### src/rtl/pwm_clk_gen_if.sv
// pwm_clk_gen_if
//   Groups the control and output signals of pwm_clk_gen so that the
//   divider can be dropped into a design as a single bus.
//
//   en          run enable (1 = run, 0 = hold counter at 0, outputs low)
//   load        one-cycle strobe capturing div_in/duty_in into the shadow
//   div_in      requested period in clk_50M cycles
//   duty_in     requested high time per channel, channel i at [i*CNT_W +: CNT_W]
//   pwm_out     registered PWM outputs, one bit per channel
//   period_tick registered one-cycle pulse per period
//   upd_pend    shadow values captured but not yet applied
//
//   master: the controlling side (drives en/load/div_in/duty_in)
//   slave : the generator itself
interface pwm_clk_gen_if #(
    parameter int CNT_W  = 8,
    parameter int NUM_CH = 2
);
    logic                    en;
    logic                    load;
    logic [CNT_W-1:0]        div_in;
    logic [NUM_CH*CNT_W-1:0] duty_in;
    logic [NUM_CH-1:0]       pwm_out;
    logic                    period_tick;
    logic                    upd_pend;

    modport master (
        output en, load, div_in, duty_in,
        input  pwm_out, period_tick, upd_pend
    );

    modport slave (
        input  en, load, div_in, duty_in,
        output pwm_out, period_tick, upd_pend
    );
endinterface

### src/rtl/pwm_clk_gen.sv
// pwm_clk_gen
//   Runtime-programmable clock divider and multi-channel PWM generator.
//   A shared period counter sets the divide ratio; each channel compares the
//   counter against its own duty value. New divide/duty values are held in a
//   shadow copy and only take effect at a period boundary (or while disabled),
//   so a running period is never truncated or stretched. With default
//   parameters channel 0 is the legacy 3.125 MHz, 50 % clock.
//
//   clk_50M  system clock, all logic on its rising edge
//   reset    synchronous, active-high reset to the default divide/duty
//   bus      pwm_clk_gen_if slave: en, load, div_in, duty_in in;
//            pwm_out, period_tick, upd_pend out (all registered)
module pwm_clk_gen #(
    parameter int CNT_W    = 8,
    parameter int NUM_CH   = 2,
    parameter int DEF_DIV  = 16,
    parameter int DEF_DUTY = 8
) (
    input logic          clk_50M,
    input logic          reset,
    pwm_clk_gen_if.slave bus
);

    localparam logic [CNT_W-1:0] DIV_RST  = CNT_W'(DEF_DIV);
    localparam logic [CNT_W-1:0] DUTY_RST = CNT_W'(DEF_DUTY);
    localparam logic [CNT_W-1:0] DIV_MIN  = CNT_W'(2);
    localparam logic [CNT_W-1:0] ONE      = CNT_W'(1);

    logic [CNT_W-1:0]  cnt;
    logic [CNT_W-1:0]  div_act;
    logic [CNT_W-1:0]  div_shd;
    logic [CNT_W-1:0]  duty_act [NUM_CH];
    logic [CNT_W-1:0]  duty_shd [NUM_CH];
    logic [NUM_CH-1:0] pwm_q;
    logic              tick_q;
    logic              pend_q;

    logic [CNT_W-1:0]  div_eff;
    logic              wrap;
    logic              apply;

    // Divide values 0 and 1 are kept as written but run as a 2-cycle period.
    always_comb begin
        div_eff = (div_act < DIV_MIN) ? DIV_MIN : div_act;
        wrap    = (cnt == div_eff - ONE);
        apply   = !bus.en || wrap;
    end

    always_ff @(posedge clk_50M) begin
        if (reset) begin
            cnt     <= '0;
            div_act <= DIV_RST;
            div_shd <= DIV_RST;
            for (int unsigned i = 0; i < NUM_CH; i++) begin
                duty_act[i] <= DUTY_RST;
                duty_shd[i] <= DUTY_RST;
            end
            pwm_q  <= '0;
            tick_q <= 1'b0;
            pend_q <= 1'b0;
        end else begin
            if (bus.en) begin
                cnt    <= wrap ? '0 : cnt + ONE;
                tick_q <= wrap;
                for (int unsigned i = 0; i < NUM_CH; i++) begin
                    pwm_q[i] <= (cnt < duty_act[i]);
                end
            end else begin
                cnt    <= '0;
                tick_q <= 1'b0;
                pwm_q  <= '0;
            end

            if (bus.load) begin
                div_shd <= bus.div_in;
                for (int unsigned i = 0; i < NUM_CH; i++) begin
                    duty_shd[i] <= bus.duty_in[i*CNT_W +: CNT_W];
                end
            end

            // A load landing on the apply edge bypasses the shadow so the
            // new values are active immediately and nothing stays pending.
            if (apply) begin
                pend_q <= 1'b0;
                if (bus.load) begin
                    div_act <= bus.div_in;
                    for (int unsigned i = 0; i < NUM_CH; i++) begin
                        duty_act[i] <= bus.duty_in[i*CNT_W +: CNT_W];
                    end
                end else begin
                    div_act <= div_shd;
                    for (int unsigned i = 0; i < NUM_CH; i++) begin
                        duty_act[i] <= duty_shd[i];
                    end
                end
            end else if (bus.load) begin
                pend_q <= 1'b1;
            end
        end
    end

    assign bus.pwm_out     = pwm_q;
    assign bus.period_tick = tick_q;
    assign bus.upd_pend    = pend_q;

endmodule
### src/flat_wrapper.sv
// flat-port wrapper written by rule: the top's interface ports become plain ports
module pwm_clk_gen_flat 
#(
    parameter int CNT_W    = 8,
    parameter int NUM_CH   = 2,
    parameter int DEF_DIV  = 16,
    parameter int DEF_DUTY = 8
)
  (clk_50M, reset, bus_en, bus_load, bus_div_in, bus_duty_in, bus_pwm_out, bus_period_tick, bus_upd_pend);
  pwm_clk_gen_if #(.CNT_W(CNT_W), .NUM_CH(NUM_CH)) bus_i ();
  input logic clk_50M;
  input logic reset;
  input wire logic [$bits(bus_i.en)-1:0] bus_en;
  input wire logic [$bits(bus_i.load)-1:0] bus_load;
  input wire logic [$bits(bus_i.div_in)-1:0] bus_div_in;
  input wire logic [$bits(bus_i.duty_in)-1:0] bus_duty_in;
  output wire logic [$bits(bus_i.pwm_out)-1:0] bus_pwm_out;
  output wire logic [$bits(bus_i.period_tick)-1:0] bus_period_tick;
  output wire logic [$bits(bus_i.upd_pend)-1:0] bus_upd_pend;
  assign bus_i.en = bus_en;
  assign bus_i.load = bus_load;
  assign bus_i.div_in = bus_div_in;
  assign bus_i.duty_in = bus_duty_in;
  assign bus_pwm_out = bus_i.pwm_out;
  assign bus_period_tick = bus_i.period_tick;
  assign bus_upd_pend = bus_i.upd_pend;
  pwm_clk_gen #(.CNT_W(CNT_W), .NUM_CH(NUM_CH), .DEF_DIV(DEF_DIV), .DEF_DUTY(DEF_DUTY)) u_core (.clk_50M(clk_50M), .reset(reset), .bus(bus_i));
endmodule
### config.mk
export PLATFORM = ihp-sg13g2
export DESIGN_NAME = pwm_clk_gen_flat
export DESIGN_NICKNAME = d
export VERILOG_FILES = /design/src/rtl/pwm_clk_gen_if.sv /design/src/rtl/pwm_clk_gen.sv /design/src/flat_wrapper.sv
export SDC_FILE = /design/constraint.sdc
export NUM_CORES = 1
export LEC_CHECK = 0
export BUFFER_PORTS_ARGS = -buffer_cell sg13g2_buf_2
export CAP_MARGIN = 0
export CORE_MARGIN = 20
export CORE_UTILIZATION = 39
export CTS_CLUSTER_SIZE = 4
export DETAILED_ROUTE_END_ITERATION = 8
export PLACE_DENSITY = 0.58
export SYNTH_ARGS = -nofsm -noshare
export SYNTH_HDL_FRONTEND = slang
export SYNTH_SLANG_ARGS = --single-unit
### constraint.sdc
create_clock -name clk_50M -period 2.3 [get_ports clk_50M]
set_input_delay 0.115 -clock clk_50M [delete_from_list [all_inputs] [get_ports clk_50M]]
set_output_delay 0.115 -clock clk_50M [all_outputs]
set_load 0.02 [all_outputs]
==> results of run 1 <==
==> cell usage after synthesis (all sizes together), types with 3 or more instances <==
cell type | n | share of area
o21ai | 11 | 0.018
nor2b | 14 | 0.023
buf | 19 | 0.028
dfrbpq | 60 | 0.53
nor3 | 5 | 0.0082
xnor2 | 9 | 0.024
a21oi | 46 | 0.076
nand3 | 7 | 0.011
nor2 | 27 | 0.035
and2 | 4 | 0.0066
nor4 | 4 | 0.0098
or2 | 3 | 0.0049
mux2 | 19 | 0.062
nand2b | 26 | 0.043
nand4 | 7 | 0.014
nand2 | 33 | 0.043
a22oi | 5 | 0.0098
inv | 21 | 0.021
==> worst paths after layout <==
kind / to / slack, ns / cells past startpoint
min reg2reg: u_core.bus.upd_pend / 0.31 / 2
min: u_core.duty_shd[0][12] / 0.03 / 3
max reg2reg: u_core.cnt[4] / 0.53 / 10
max: u_core.cnt[4] / 0.53 / 10
==> state kept, by name, summed over array words and instances, names as in the netlist <==
signal,flops
u_core.bus.period_tick,1
u_core.bus.pwm_out,2
u_core.bus.upd_pend,1
u_core.cnt,8
u_core.div_act,8
u_core.div_shd,8
u_core.duty_act,16
u_core.duty_shd,16
==> metal layers <==
| layer | share of wire | global-route usage | vias to the layer above |
|---|---|---|---|
| Metal1 | - | - | 1384 |
| Metal2 | 0.59 | 0.1402 | 1033 |
| Metal3 | 0.40 | 0.08131 | 18 |
| Metal4 | 0.010 | 0 | 0 |
| Metal5 | 0 | 0 | - |
==> critical path: stages, from the launching register on <==
cell and delay (ns):
dfrbpq_1 0.23, nor4_2 0.25, nand2_1 0.15, mux2_1 0.17, nand4_1 0.12, nand4_1 0.09
buf_1 0.13, buf_1 0.17, nand2_1 0.09, buf_1 0.16, nor2_1 0.08
==> power breakdown <==
group          internal (mW)  switching (mW)  total [mW]
logic                 0.0957          0.0900       0.186
clock network          0.528           0.296       0.825
registers               1.46          0.0214        1.49
total                   2.09           0.408        2.50
==> area by class of cell <==
type | instances | area, um2
tie cells | 60 | 435.5
inverters | 21 | 114.3
flip-flops and latches | 60 | 2939
fillers | 775 | 6407
repair buffers | 77 | 823.7
clock buffers | 17 | 391.9
clock inverters | 4 | 21.77
multi-input cells | 232 | 2312
==> cells by family after synthesis <==
kind of cell | count (synthesis) | share of synthesized area
buffers and inverters | 40 | 0.04859
AND/OR/NAND/NOR | 136 | 0.2137
AO/OA/AOI/OAI | 66 | 0.1132
multiplexers | 19 | 0.06238
other | 1 | 0.001313
XOR/XNOR | 11 | 0.02889
flip-flops | 60 | 0.5319
==> results.sh, run 1 <==
export IMPL_clk_path_buf_depth=2
export IMPL_layout_common_cells="60 x dfrbpq_1, 60 x tiehi, 46 x a21oi_1"
export IMPL_syn_area_mm2=0.005527
export IMPL_die_h_um=159.0
export IMPL_critPathRequiredTime_ns=2.50
export IMPL_postCtsResizedCells=0
export IMPL_postCtsHoldBufs=22
export IMPL_clkTransAtPathRegs_ns=0.03
export IMPL_wirelength_mm=9.344
export IMPL_hold_path_class="input port to flop"
export IMPL_place_inst=427
export IMPL_start_util=0.4111
export IMPL_portBuffers=31
export IMPL_synth_seq_area_share=0.5319
export IMPL_avgViaCountPerCell=5.170
export IMPL_cts_tree="built"
export IMPL_crit_arrival_ns=1.97
export IMPL_numCtsBuffers=17
export IMPL_worstSetupStartpoint="u_core.div_act[3]"
export IMPL_rows=30
export IMPL_num_io_pins=32
export IMPL_path_class="flop to flop"
export IMPL_dpl_worst_slack_ns=0.5082
export IMPL_power_leakage_nw=435.7
export IMPL_drt_iter0_drc=87
export IMPL_p_total_mw=2.496
export IMPL_reg2reg_from="u_core.div_act[3]"
export IMPL_diodes=0
export IMPL_core_region_area_mm2=0.01344
export IMPL_power_density_mw_per_mm2=354.6
export IMPL_die_area_mm2=0.02529
export IMPL_min_period_over_period=0.7685
export IMPL_hold_violations=0
export IMPL_synth_ff_type="dfrbpq_1"
export IMPL_worstSetupEndpointType="flop"
export IMPL_syn_avg_cell_area_um2=16.60
export IMPL_yosys_cell_types_count=28
export IMPL_routed_wl_metal4_um=93
export IMPL_design_area_mm2=0.007038
export IMPL_vias=2435
export IMPL_place_detailed_hpwl_mm=7.025
export IMPL_setup_violations=0
export IMPL_nets=497
export IMPL_max_slew_margin=0.8948
export IMPL_slew_violations=0
export IMPL_status="finished, violations left"
export IMPL_metal3WireLength_mm=3.768
export IMPL_grt_pass1_vias=2555
export IMPL_cts_setup_buffers=0
export IMPL_failed_checks="max-fanout violations"
export IMPL_hold_path_startpoint="bus_load"
export IMPL_cts_sinks=60
export IMPL_insertion_delay_ns=0.33
export IMPL_post_route_cells_drive_above_1_share=0.1040
export IMPL_post_dp_cell_area_mm2=0.006249
export IMPL_postSynthCellCount=333
export IMPL_synth_seq_cells=60
export IMPL_rsz0062_at_grt="false"
export IMPL_syn2layout_area_growth_pct=27.35
export IMPL_fin_tns_setup_ns=0
export IMPL_dr_pass1_iters=4
export IMPL_fin_cells=471
export IMPL_fmax_mhz=565.7
export IMPL_htree_levels=4
export IMPL_hold_slack_ns=0.03326
export IMPL_drtAntennaViolNets=0
export IMPL_fin_ws_ns=0.5324
export IMPL_metal2_length_mm=5.482
export IMPL_antenna_found_initial=0
export IMPL_grt_total_usage=0.05363
export IMPL_fanout_violations=1
export IMPL_gp_congestion=0.4825
export IMPL_maxCapViolCount=0
export IMPL_grt_start_max_net_pins=17
export IMPL_clk_root_buffer_cell="buf_4"
export IMPL_critical_path_max_fanout=8
export IMPL_overflow=0
export IMPL_tightest_slew_ns=0.2637
export IMPL_fin_crit_ns=1.768
export IMPL_tap_cells=0
export IMPL_fin_skew_ns=0.008260
export IMPL_irDropWorstVdd_mv=2.685
export IMPL_drcViolationCount=0
export IMPL_fin_util=0.5235
export IMPL_yosys_warnings=1
export IMPL_wl_per_cell_um=19.84
export IMPL_fp_dieW_um=159.0
export IMPL_start_kind="flop"
export IMPL_grt_pass1_wl_mm=15.34
No activity file was read; power rests on OpenSTA's default activity.
==> inputs of run 2 (changes only) <==
--- a/config.mk
+++ b/config.mk
@@ -5,13 +5,14 @@
 export SDC_FILE = /design/constraint.sdc
 export NUM_CORES = 1
 export LEC_CHECK = 0
+export ABC_AREA = 1
 export BUFFER_PORTS_ARGS = -buffer_cell sg13g2_buf_2
 export CAP_MARGIN = 0
 export CORE_MARGIN = 20
 export CORE_UTILIZATION = 39
 export CTS_CLUSTER_SIZE = 4
 export DETAILED_ROUTE_END_ITERATION = 8
-export PLACE_DENSITY = 0.58
+export PLACE_DENSITY = 0.6
 export SYNTH_ARGS = -nofsm -noshare
 export SYNTH_HDL_FRONTEND = slang
 export SYNTH_SLANG_ARGS = --single-unit
==> constraint.sdc (replaced) <==
create_clock -name clk_50M -period 1.46 [get_ports clk_50M]
set_input_delay 0.073 -clock clk_50M [delete_from_list [all_inputs] [get_ports clk_50M]]
set_output_delay 0.073 -clock clk_50M [all_outputs]
set_load 0.02 [all_outputs]
==> run 2 against run 1 <==
Compared with the run above:
- the flow finishes with violations (max-fanout violations, negative setup slack)
- clock power up 59%
- clock-buffer cell count unchanged
- clock skew about the same
- critical path depth up 4
- cell count up 4.7%
- first-iteration DRC count down 13%
- maximum frequency up 20%
- register-to-register slack worse by 0.55 ns
- flip-flop and latch count unchanged
- critical path type unchanged
- largest power group unchanged
==> results.sh, run 2 <==
export IMPL_failed_checks="max-fanout violations, negative setup slack"
export IMPL_die_area_mm2=0.02445
export IMPL_cts_sinks=60
export IMPL_place_detailed_hpwl_mm=6.627
export IMPL_fanout_violations=1
export IMPL_num_io_pins=32
export IMPL_seqPwrFrac=0.584
export IMPL_start_util=0.4008
export IMPL_dr_pass1_iters=4
export IMPL_overflow=0
export IMPL_metal3WireLength_mm=3.798
export IMPL_setup_violations=18
export IMPL_wirelength_mm=8.964
export IMPL_fillers=762
export IMPL_synthTopCellsByCount="60 x dfrbpq_1, 57 x inv_1, 52 x nand2_1"
export IMPL_fp_dieW_um=156.4
export IMPL_insertion_delay_ns=0.34
export IMPL_path_class="flop to flop"
export IMPL_power_density_mw_per_mm2=562.5
export IMPL_swShare=0.1739
export IMPL_fmax_mhz=677.3
export IMPL_postSynthCellCount=329
export IMPL_post_route_cells_drive_above_1_share=0.2414
export IMPL_fin_ws_ns=-0.01653
export IMPL_critPathTopFamily="simple AND/OR/NAND/NOR gates"
export IMPL_grt_pass1_wl_mm=14.28
export IMPL_synth_ff_type="dfrbpq_1"
export IMPL_synth_seq_cells=60
export IMPL_crit_slowest_cell="dfrbpq_2"
export IMPL_tightest_slew_ns=0.3672
export IMPL_synth_top_cells_by_area="dfrbpq_1 56%, nand2_1 7.1%, o21ai_1 6.5%, inv_1 5.9%, nand2_2 4.3%"
export IMPL_cpMostUsedCell="nand2_2"
export IMPL_nets=519
export IMPL_vias=2366
export IMPL_hold_violations=0
export IMPL_wl_per_cell_um=18.18
export IMPL_cpPeakStageDelay_ns=0.21
export IMPL_place_inst=435
export IMPL_drt_iter0_drc=76
export IMPL_yosys_cell_types_count=27
export IMPL_p_total_mw=4.018
export IMPL_mostFrequentLayoutCell="inv_1"
export IMPL_crit_buf_inv=2
export IMPL_avgViaCountPerCell=4.799
export IMPL_gp_congestion=0.4933
export IMPL_pwr_share_clk=0.327
export IMPL_syn2layout_area_growth_pct=35.29
export IMPL_grt_start_max_net_pins=17
export IMPL_cts_tree="built"
export IMPL_hold_path_class="input port to flop"
export IMPL_drtAntennaViolNets=0
export IMPL_clkTransAtPathRegs_ns=0.03
export IMPL_grt_pass1_vias=2455
export IMPL_status="finished, violations left"
export IMPL_rsz0062_at_grt="true"
export IMPL_clk_root_buffer_cell="buf_4"
export IMPL_syn_area_mm2=0.005280
export IMPL_layout_common_cells="61 x inv_1, 60 x tiehi, 56 x dfrbpq_1"
export IMPL_rows=30
export IMPL_critPathRequiredTime_ns=1.67
export IMPL_core_region_area_mm2=0.01317
export IMPL_min_period_over_period=1.011
export IMPL_clk_path_buf_depth=2
export IMPL_path_cells="inv_8 -> nand2_2 -> nor2_2 -> nor2b_2 -> nand3_1 -> nand2_1 -> nand2_1 -> nand2_2 -> nand2_2 -> nor3_2 -> nand2_2 -> nand2_2 -> buf_4 -> a21oi_1"
export IMPL_antenna_found_initial=0
export IMPL_synth_top_area_share=0.5568
export IMPL_drcViolationCount=0
export IMPL_fin_cells=493
export IMPL_grt_total_usage=0.05275
export IMPL_power_leakage_nw=414.0
export IMPL_maxCapViolCount=0
export IMPL_irDropWorstVdd_mv=7.528
export IMPL_yosys_warnings=1
export IMPL_final_seq_area_mm2=0.002947
export IMPL_start_kind="flop"
export IMPL_syn_avg_cell_area_um2=16.05
export IMPL_fin_crit_ns=1.477
export IMPL_max_slew_margin=0.8535
export IMPL_power_switching_mw=0.6988
export IMPL_diodes=0
export IMPL_htree_levels=4
export IMPL_routed_wl_metal4_um=247
export IMPL_crit_arrival_ns=1.69
export IMPL_fin_skew_ns=0.008036
export IMPL_metal2_length_mm=4.918
export IMPL_yosys_cell_count_top_type="dfrbpq_1"
export IMPL_portBuffers=31
export IMPL_yosys_area_top_type="dfrbpq_1"
export IMPL_slew_violations=0
export IMPL_multi_input_area_mm2=0.001943
export IMPL_die_h_um=156.4
export IMPL_reg_top3="u_core.duty_act: 16 flops, u_core.duty_shd: 16 flops"
export IMPL_intPower_mw=3.319
export IMPL_critical_path_max_fanout=7
export IMPL_synth_seq_area_share=0.5568
export IMPL_p_comb_frac=0.089
export IMPL_numCtsBuffers=17
export IMPL_tap_cells=0
export IMPL_worstSetupEndpointType="flop"
[run 2: changes by cell type in the layout (fill, tap and decap cells not counted), moves of 10 or more]
cell      previous run  this run
nor2b_1             14         0
nand2_2              0        24
nand2_1             33        49
inv_1               25        61
a22oi_1              5        15
o21ai_1             11        38
a21oi_1             46         5
nor2_2               0        14
nand2b_1            26         0
mux2_1              19         0
[run 2: path summary, 6_finish.rpt]
check,start,end,slack (ns),cells past startpoint
max,u_core.div_act[1],u_core.div_act[0],-0.02,14
min,reset,u_core.bus.period_tick,0.02,4
max reg2reg,u_core.div_act[1],u_core.div_act[0],-0.02,14
min reg2reg,u_core.duty_act[0][8],u_core.duty_act[0][8],0.31,2
[run 2: logic make-up (layout without fill, tap and decap cells)]
family,Yosys count,after routing,synth area share
AND/OR/NAND/NOR,127,127,0.2093
buffers and inverters,68,173,0.08798
AO/OA/AOI/OAI,66,66,0.1253
flip-flops,60,60,0.5568
XOR/XNOR,7,7,0.01925
other,1,60,0.001375
[run 2: worst register-to-register path, stage by stage (launching register included)]
cell and delay, ns:
dfrbpq_2 0.21, inv_8 0.03, nand2_2 0.04, nor2_2 0.04, nor2b_2 0.10, nand3_1 0.17, nand2_1 0.06, nand2_1 0.07
nand2_2 0.04, nand2_2 0.06, nor3_2 0.10, nand2_2 0.11, nand2_2 0.11, buf_4 0.16, a21oi_1 0.06
[run 2: repair_timing]
| item | CTS | global route |
|---|---|---|
| setup buffers | 7 | 8 |
| hold buffers | 26 | 0 |
| endpoints found under the setup margin | 30 | 32 |
| resized for setup | 6 | 20 |
| pin swaps | 9 | 8 |
| hold endpoints to repair | 29 | 0 |
[run 2: cell type report]
cell class,count,share of cell area
clock buffer,17,0.05486
clock inverter,4,0.003048
inverter,60,0.04801
multi-input combinational,200,0.2720
sequential,60,0.4125
tie,60,0.06096
timing repair buffer,92,0.1486
[run 2: metrics by stage]
| step | cell area (um2) | hold WS (ns) | TNS [ns] | utilization | setup WS (ns) |
|---|---|---|---|---|---|
| 3_5_place_dp | 6104 | 0.2784 | -1.153 | 0.4634 | -0.07654 |
| 4_1_cts | 7002 | 0.01116 | -0.9038 | 0.5315 | -0.05525 |
| 5_1_grt | 7143 | 0.02022 | -3.964 | 0.5423 | -0.1592 |
| 2_1_floorplan | 5708 | 0.1900 | 0 | - | 0.1177 |
| 6_report | 7143 | 0.02184 | -0.1779 | 0.5423 | -0.01653 |
| 3_3_place_gp | 6104 | 0.2786 | -0.1637 | 0.4634 | -0.02128 |
[run 2: power by group through the flow]
| stage | combinational, mW | clock, mW | sequential [mW] |
|---|---|---|---|
| finish | 0.357 | 1.31 | 2.35 |
| CTS | 0.339 | 1.34 | 2.35 |
| detailed placement | 0.290 | 0 | 2.37 |
| global placement | 0.286 | 0 | 2.36 |
| floorplan | 0.200 | 0 | 2.37 |
| global route | 0.399 | 1.42 | 2.35 |
[run 2: per-layer routing]
metal / GRT usage / up-vias / part of all wire
Metal1: - / 1361 / -
Metal2: 0.1368 / 969 / 0.55
Metal3: 0.08065 / 36 / 0.42
Metal4: 0.0003799 / 0 / 0.028
Metal5: 0 / - / 0
==> inputs of run 3 (changes only) <==
--- a/config.mk
+++ b/config.mk
@@ -8,7 +8,7 @@
 export ABC_AREA = 1
 export BUFFER_PORTS_ARGS = -buffer_cell sg13g2_buf_2
 export CAP_MARGIN = 0
-export CORE_MARGIN = 20
+export CORE_MARGIN = 18
 export CORE_UTILIZATION = 39
 export CTS_CLUSTER_SIZE = 4
 export DETAILED_ROUTE_END_ITERATION = 8
==> run 3 against run 2 <==
Compared with the run above:
- final area decreased by 0.91%
- largest cell class unchanged
- the run ends with max-fanout violations unresolved
- utilization fell by 0.27 points
- register-to-register slack improved by 0.02 ns
- die area is 5.1% lower
- via count up 0.68%
- first-iteration DRC count up 62%
==> results.sh, run 3 (same netlist as run 2, synthesis figures left out) <==
export IMPL_grt_pass1_wl_mm=14.90
export IMPL_fin_skew_ns=0.002125
export IMPL_place_detailed_hpwl_mm=6.728
export IMPL_insertion_delay_ns=0.33
export IMPL_drtAntennaViolNets=0
export IMPL_overflow=0
export IMPL_htree_levels=4
export IMPL_worstSetupEndpointType="flop"
export IMPL_path_class="flop to flop"
export IMPL_rows=30
export IMPL_num_io_pins=32
export IMPL_diodes=0
export IMPL_cts_tree="built"
export IMPL_crit_arrival_ns=1.66
export IMPL_dr_pass1_iters=4
export IMPL_rsz0062_at_grt="true"
export IMPL_cts_sinks=60
export IMPL_gp_congestion=0.4773
export IMPL_drt_iter0_drc=123
export IMPL_hold_slack_ns=0.07643
export IMPL_portBuffers=31
export IMPL_hold_path_class="input port to flop"
export IMPL_grt_pass1_vias=2543
export IMPL_clk_path_buf_depth=2
export IMPL_wl_per_cell_um=18.61
export IMPL_fanout_violations=1
export IMPL_status="finished, violations left"
export IMPL_reg_top3="u_core.duty_act: 16 flops, u_core.duty_shd: 16 flops"
export IMPL_core_region_area_mm2=0.01312
export IMPL_critical_path_max_fanout=5
export IMPL_dpl_worst_slack_ns=-0.02496
export IMPL_die_area_mm2=0.02321
export IMPL_fin_ws_ns=0.001045
export IMPL_wirelength_mm=9.063
export IMPL_max_slew_margin=0.8639
export IMPL_die_h_um=152.4
export IMPL_grt_start_max_net_pins=17
export IMPL_tap_cells=0
export IMPL_irDropWorstVdd_mv=8.611
export IMPL_post_dp_cell_area_mm2=0.006075
export IMPL_start_util=0.4025
export IMPL_start_kind="flop"
export IMPL_failed_checks="max-fanout violations"
export IMPL_syn2layout_area_growth_pct=34.05
export IMPL_fp_dieW_um=152.4
export IMPL_setup_violations=0
export IMPL_nets=513
export IMPL_antenna_found_initial=0
export IMPL_mostFrequentLayoutCell="inv_1"
export IMPL_power_density_mw_per_mm2=568.1
export IMPL_fin_crit_ns=1.459
export IMPL_maxCapViolCount=0
export IMPL_clkTransAtPathRegs_ns=0.03
export IMPL_critPathRequiredTime_ns=1.66
export IMPL_layout_common_cells="61 x inv_1, 60 x tiehi, 53 x dfrbpq_1"
export IMPL_min_period_over_period=0.9993
export IMPL_fmax_mhz=685.4
export IMPL_drcViolationCount=0
export IMPL_slew_violations=0
export IMPL_design_area_mm2=0.007078
export IMPL_vias=2382
export IMPL_hold_violations=0
export IMPL_numCtsBuffers=17
export IMPL_tightest_slew_ns=0.3413
export IMPL_post_route_cells_drive_above_1_share=0.2423
export IMPL_grt_total_usage=0.05670
export IMPL_avgViaCountPerCell=4.891
export IMPL_power_leakage_nw=409.5
export IMPL_clk_root_buffer_cell="buf_4"
run 3: cell types whose count changed in the layout (fill, tap and decap cells not counted), sizes merged:
cell         delta
dlygate4sd3     +1
buf             -7
run 3: metrics by stage:
| stage | utilization | instances | total power, mW | setup TNS (ns) |
|---|---|---|---|---|
| floorplan | - | 388 | 2.565 | 0 |
| global placement | 0.4631 | 432 | 2.647 | 0 |
| detailed placement | 0.4631 | 432 | 2.654 | -0.07518 |
| CTS | 0.5299 | 481 | 4.028 | -0.01785 |
| global route | 0.5396 | 487 | 4.186 | -2.906 |
| finish | 0.5396 | 487 | 4.021 | 0 |
run 3: path summary, 6_finish.rpt:
check	from	endpoint	slack, ns	cells after the start
setup / recovery	u_core.div_act[1]	u_core.duty_act[0][10]	0.001	16
hold / removal	reset	u_core.duty_shd[0][2]	0.08	4
setup reg to reg	u_core.div_act[1]	u_core.duty_act[0][10]	0.001	16
hold reg to reg	u_core.bus.upd_pend	u_core.bus.upd_pend	0.29	2
run 3: worst max-delay path: stages (launching register included):
cell and delay [ns]:
dfrbpq_2 0.22, inv_8 0.03, nand2_2 0.03, nor2_2 0.04
nor2b_2 0.10, nand4_1 0.16, buf_1 0.11, nand2_2 0.05
nand2_2 0.05, nand2_2 0.04, nand2_2 0.05, nor2_2 0.05
nand2_2 0.08, nand2_2 0.10, buf_2 0.14, nand2_2 0.05
o21ai_1 0.04
run 3: what timing repair did:
item                                    in CTS  in global routing
hold buffers                                27                  0
endpoints found under the setup margin      15                 33
gates resized for setup                      4                 21
hold endpoints to repair                    28                  0
pin swaps                                    1                  5
setup buffers                                1                  6
cloned                                       0                  0
run 3: power by group:
group          switching, mW  internal (mW)  total (mW)
Sequential            0.0282           2.32        2.35
Clock                  0.482          0.832        1.31
Combinational          0.191          0.166       0.357
Total                  0.701           3.32        4.02
run 3: per-layer routing:
metal	GRT usage	routed length (um)	part of all wire	up-vias
Metal5	0	0	0	-
Metal4	0	94	0.010	0
Metal1	-	-	-	1350
Metal2	0.1350	4838	0.53	1010
Metal3	0.09619	4130	0.46	22
run 3: area by class of cell:
class                      count  area [um2]
fill                         800        6040
sequential                    60        2952
multi-input combinational    200        1916
timing repair buffer          86        1018
tie                           60       435.5
clock buffer                  17       391.9
inverter                      60       342.9
clock inverter                 4       21.77
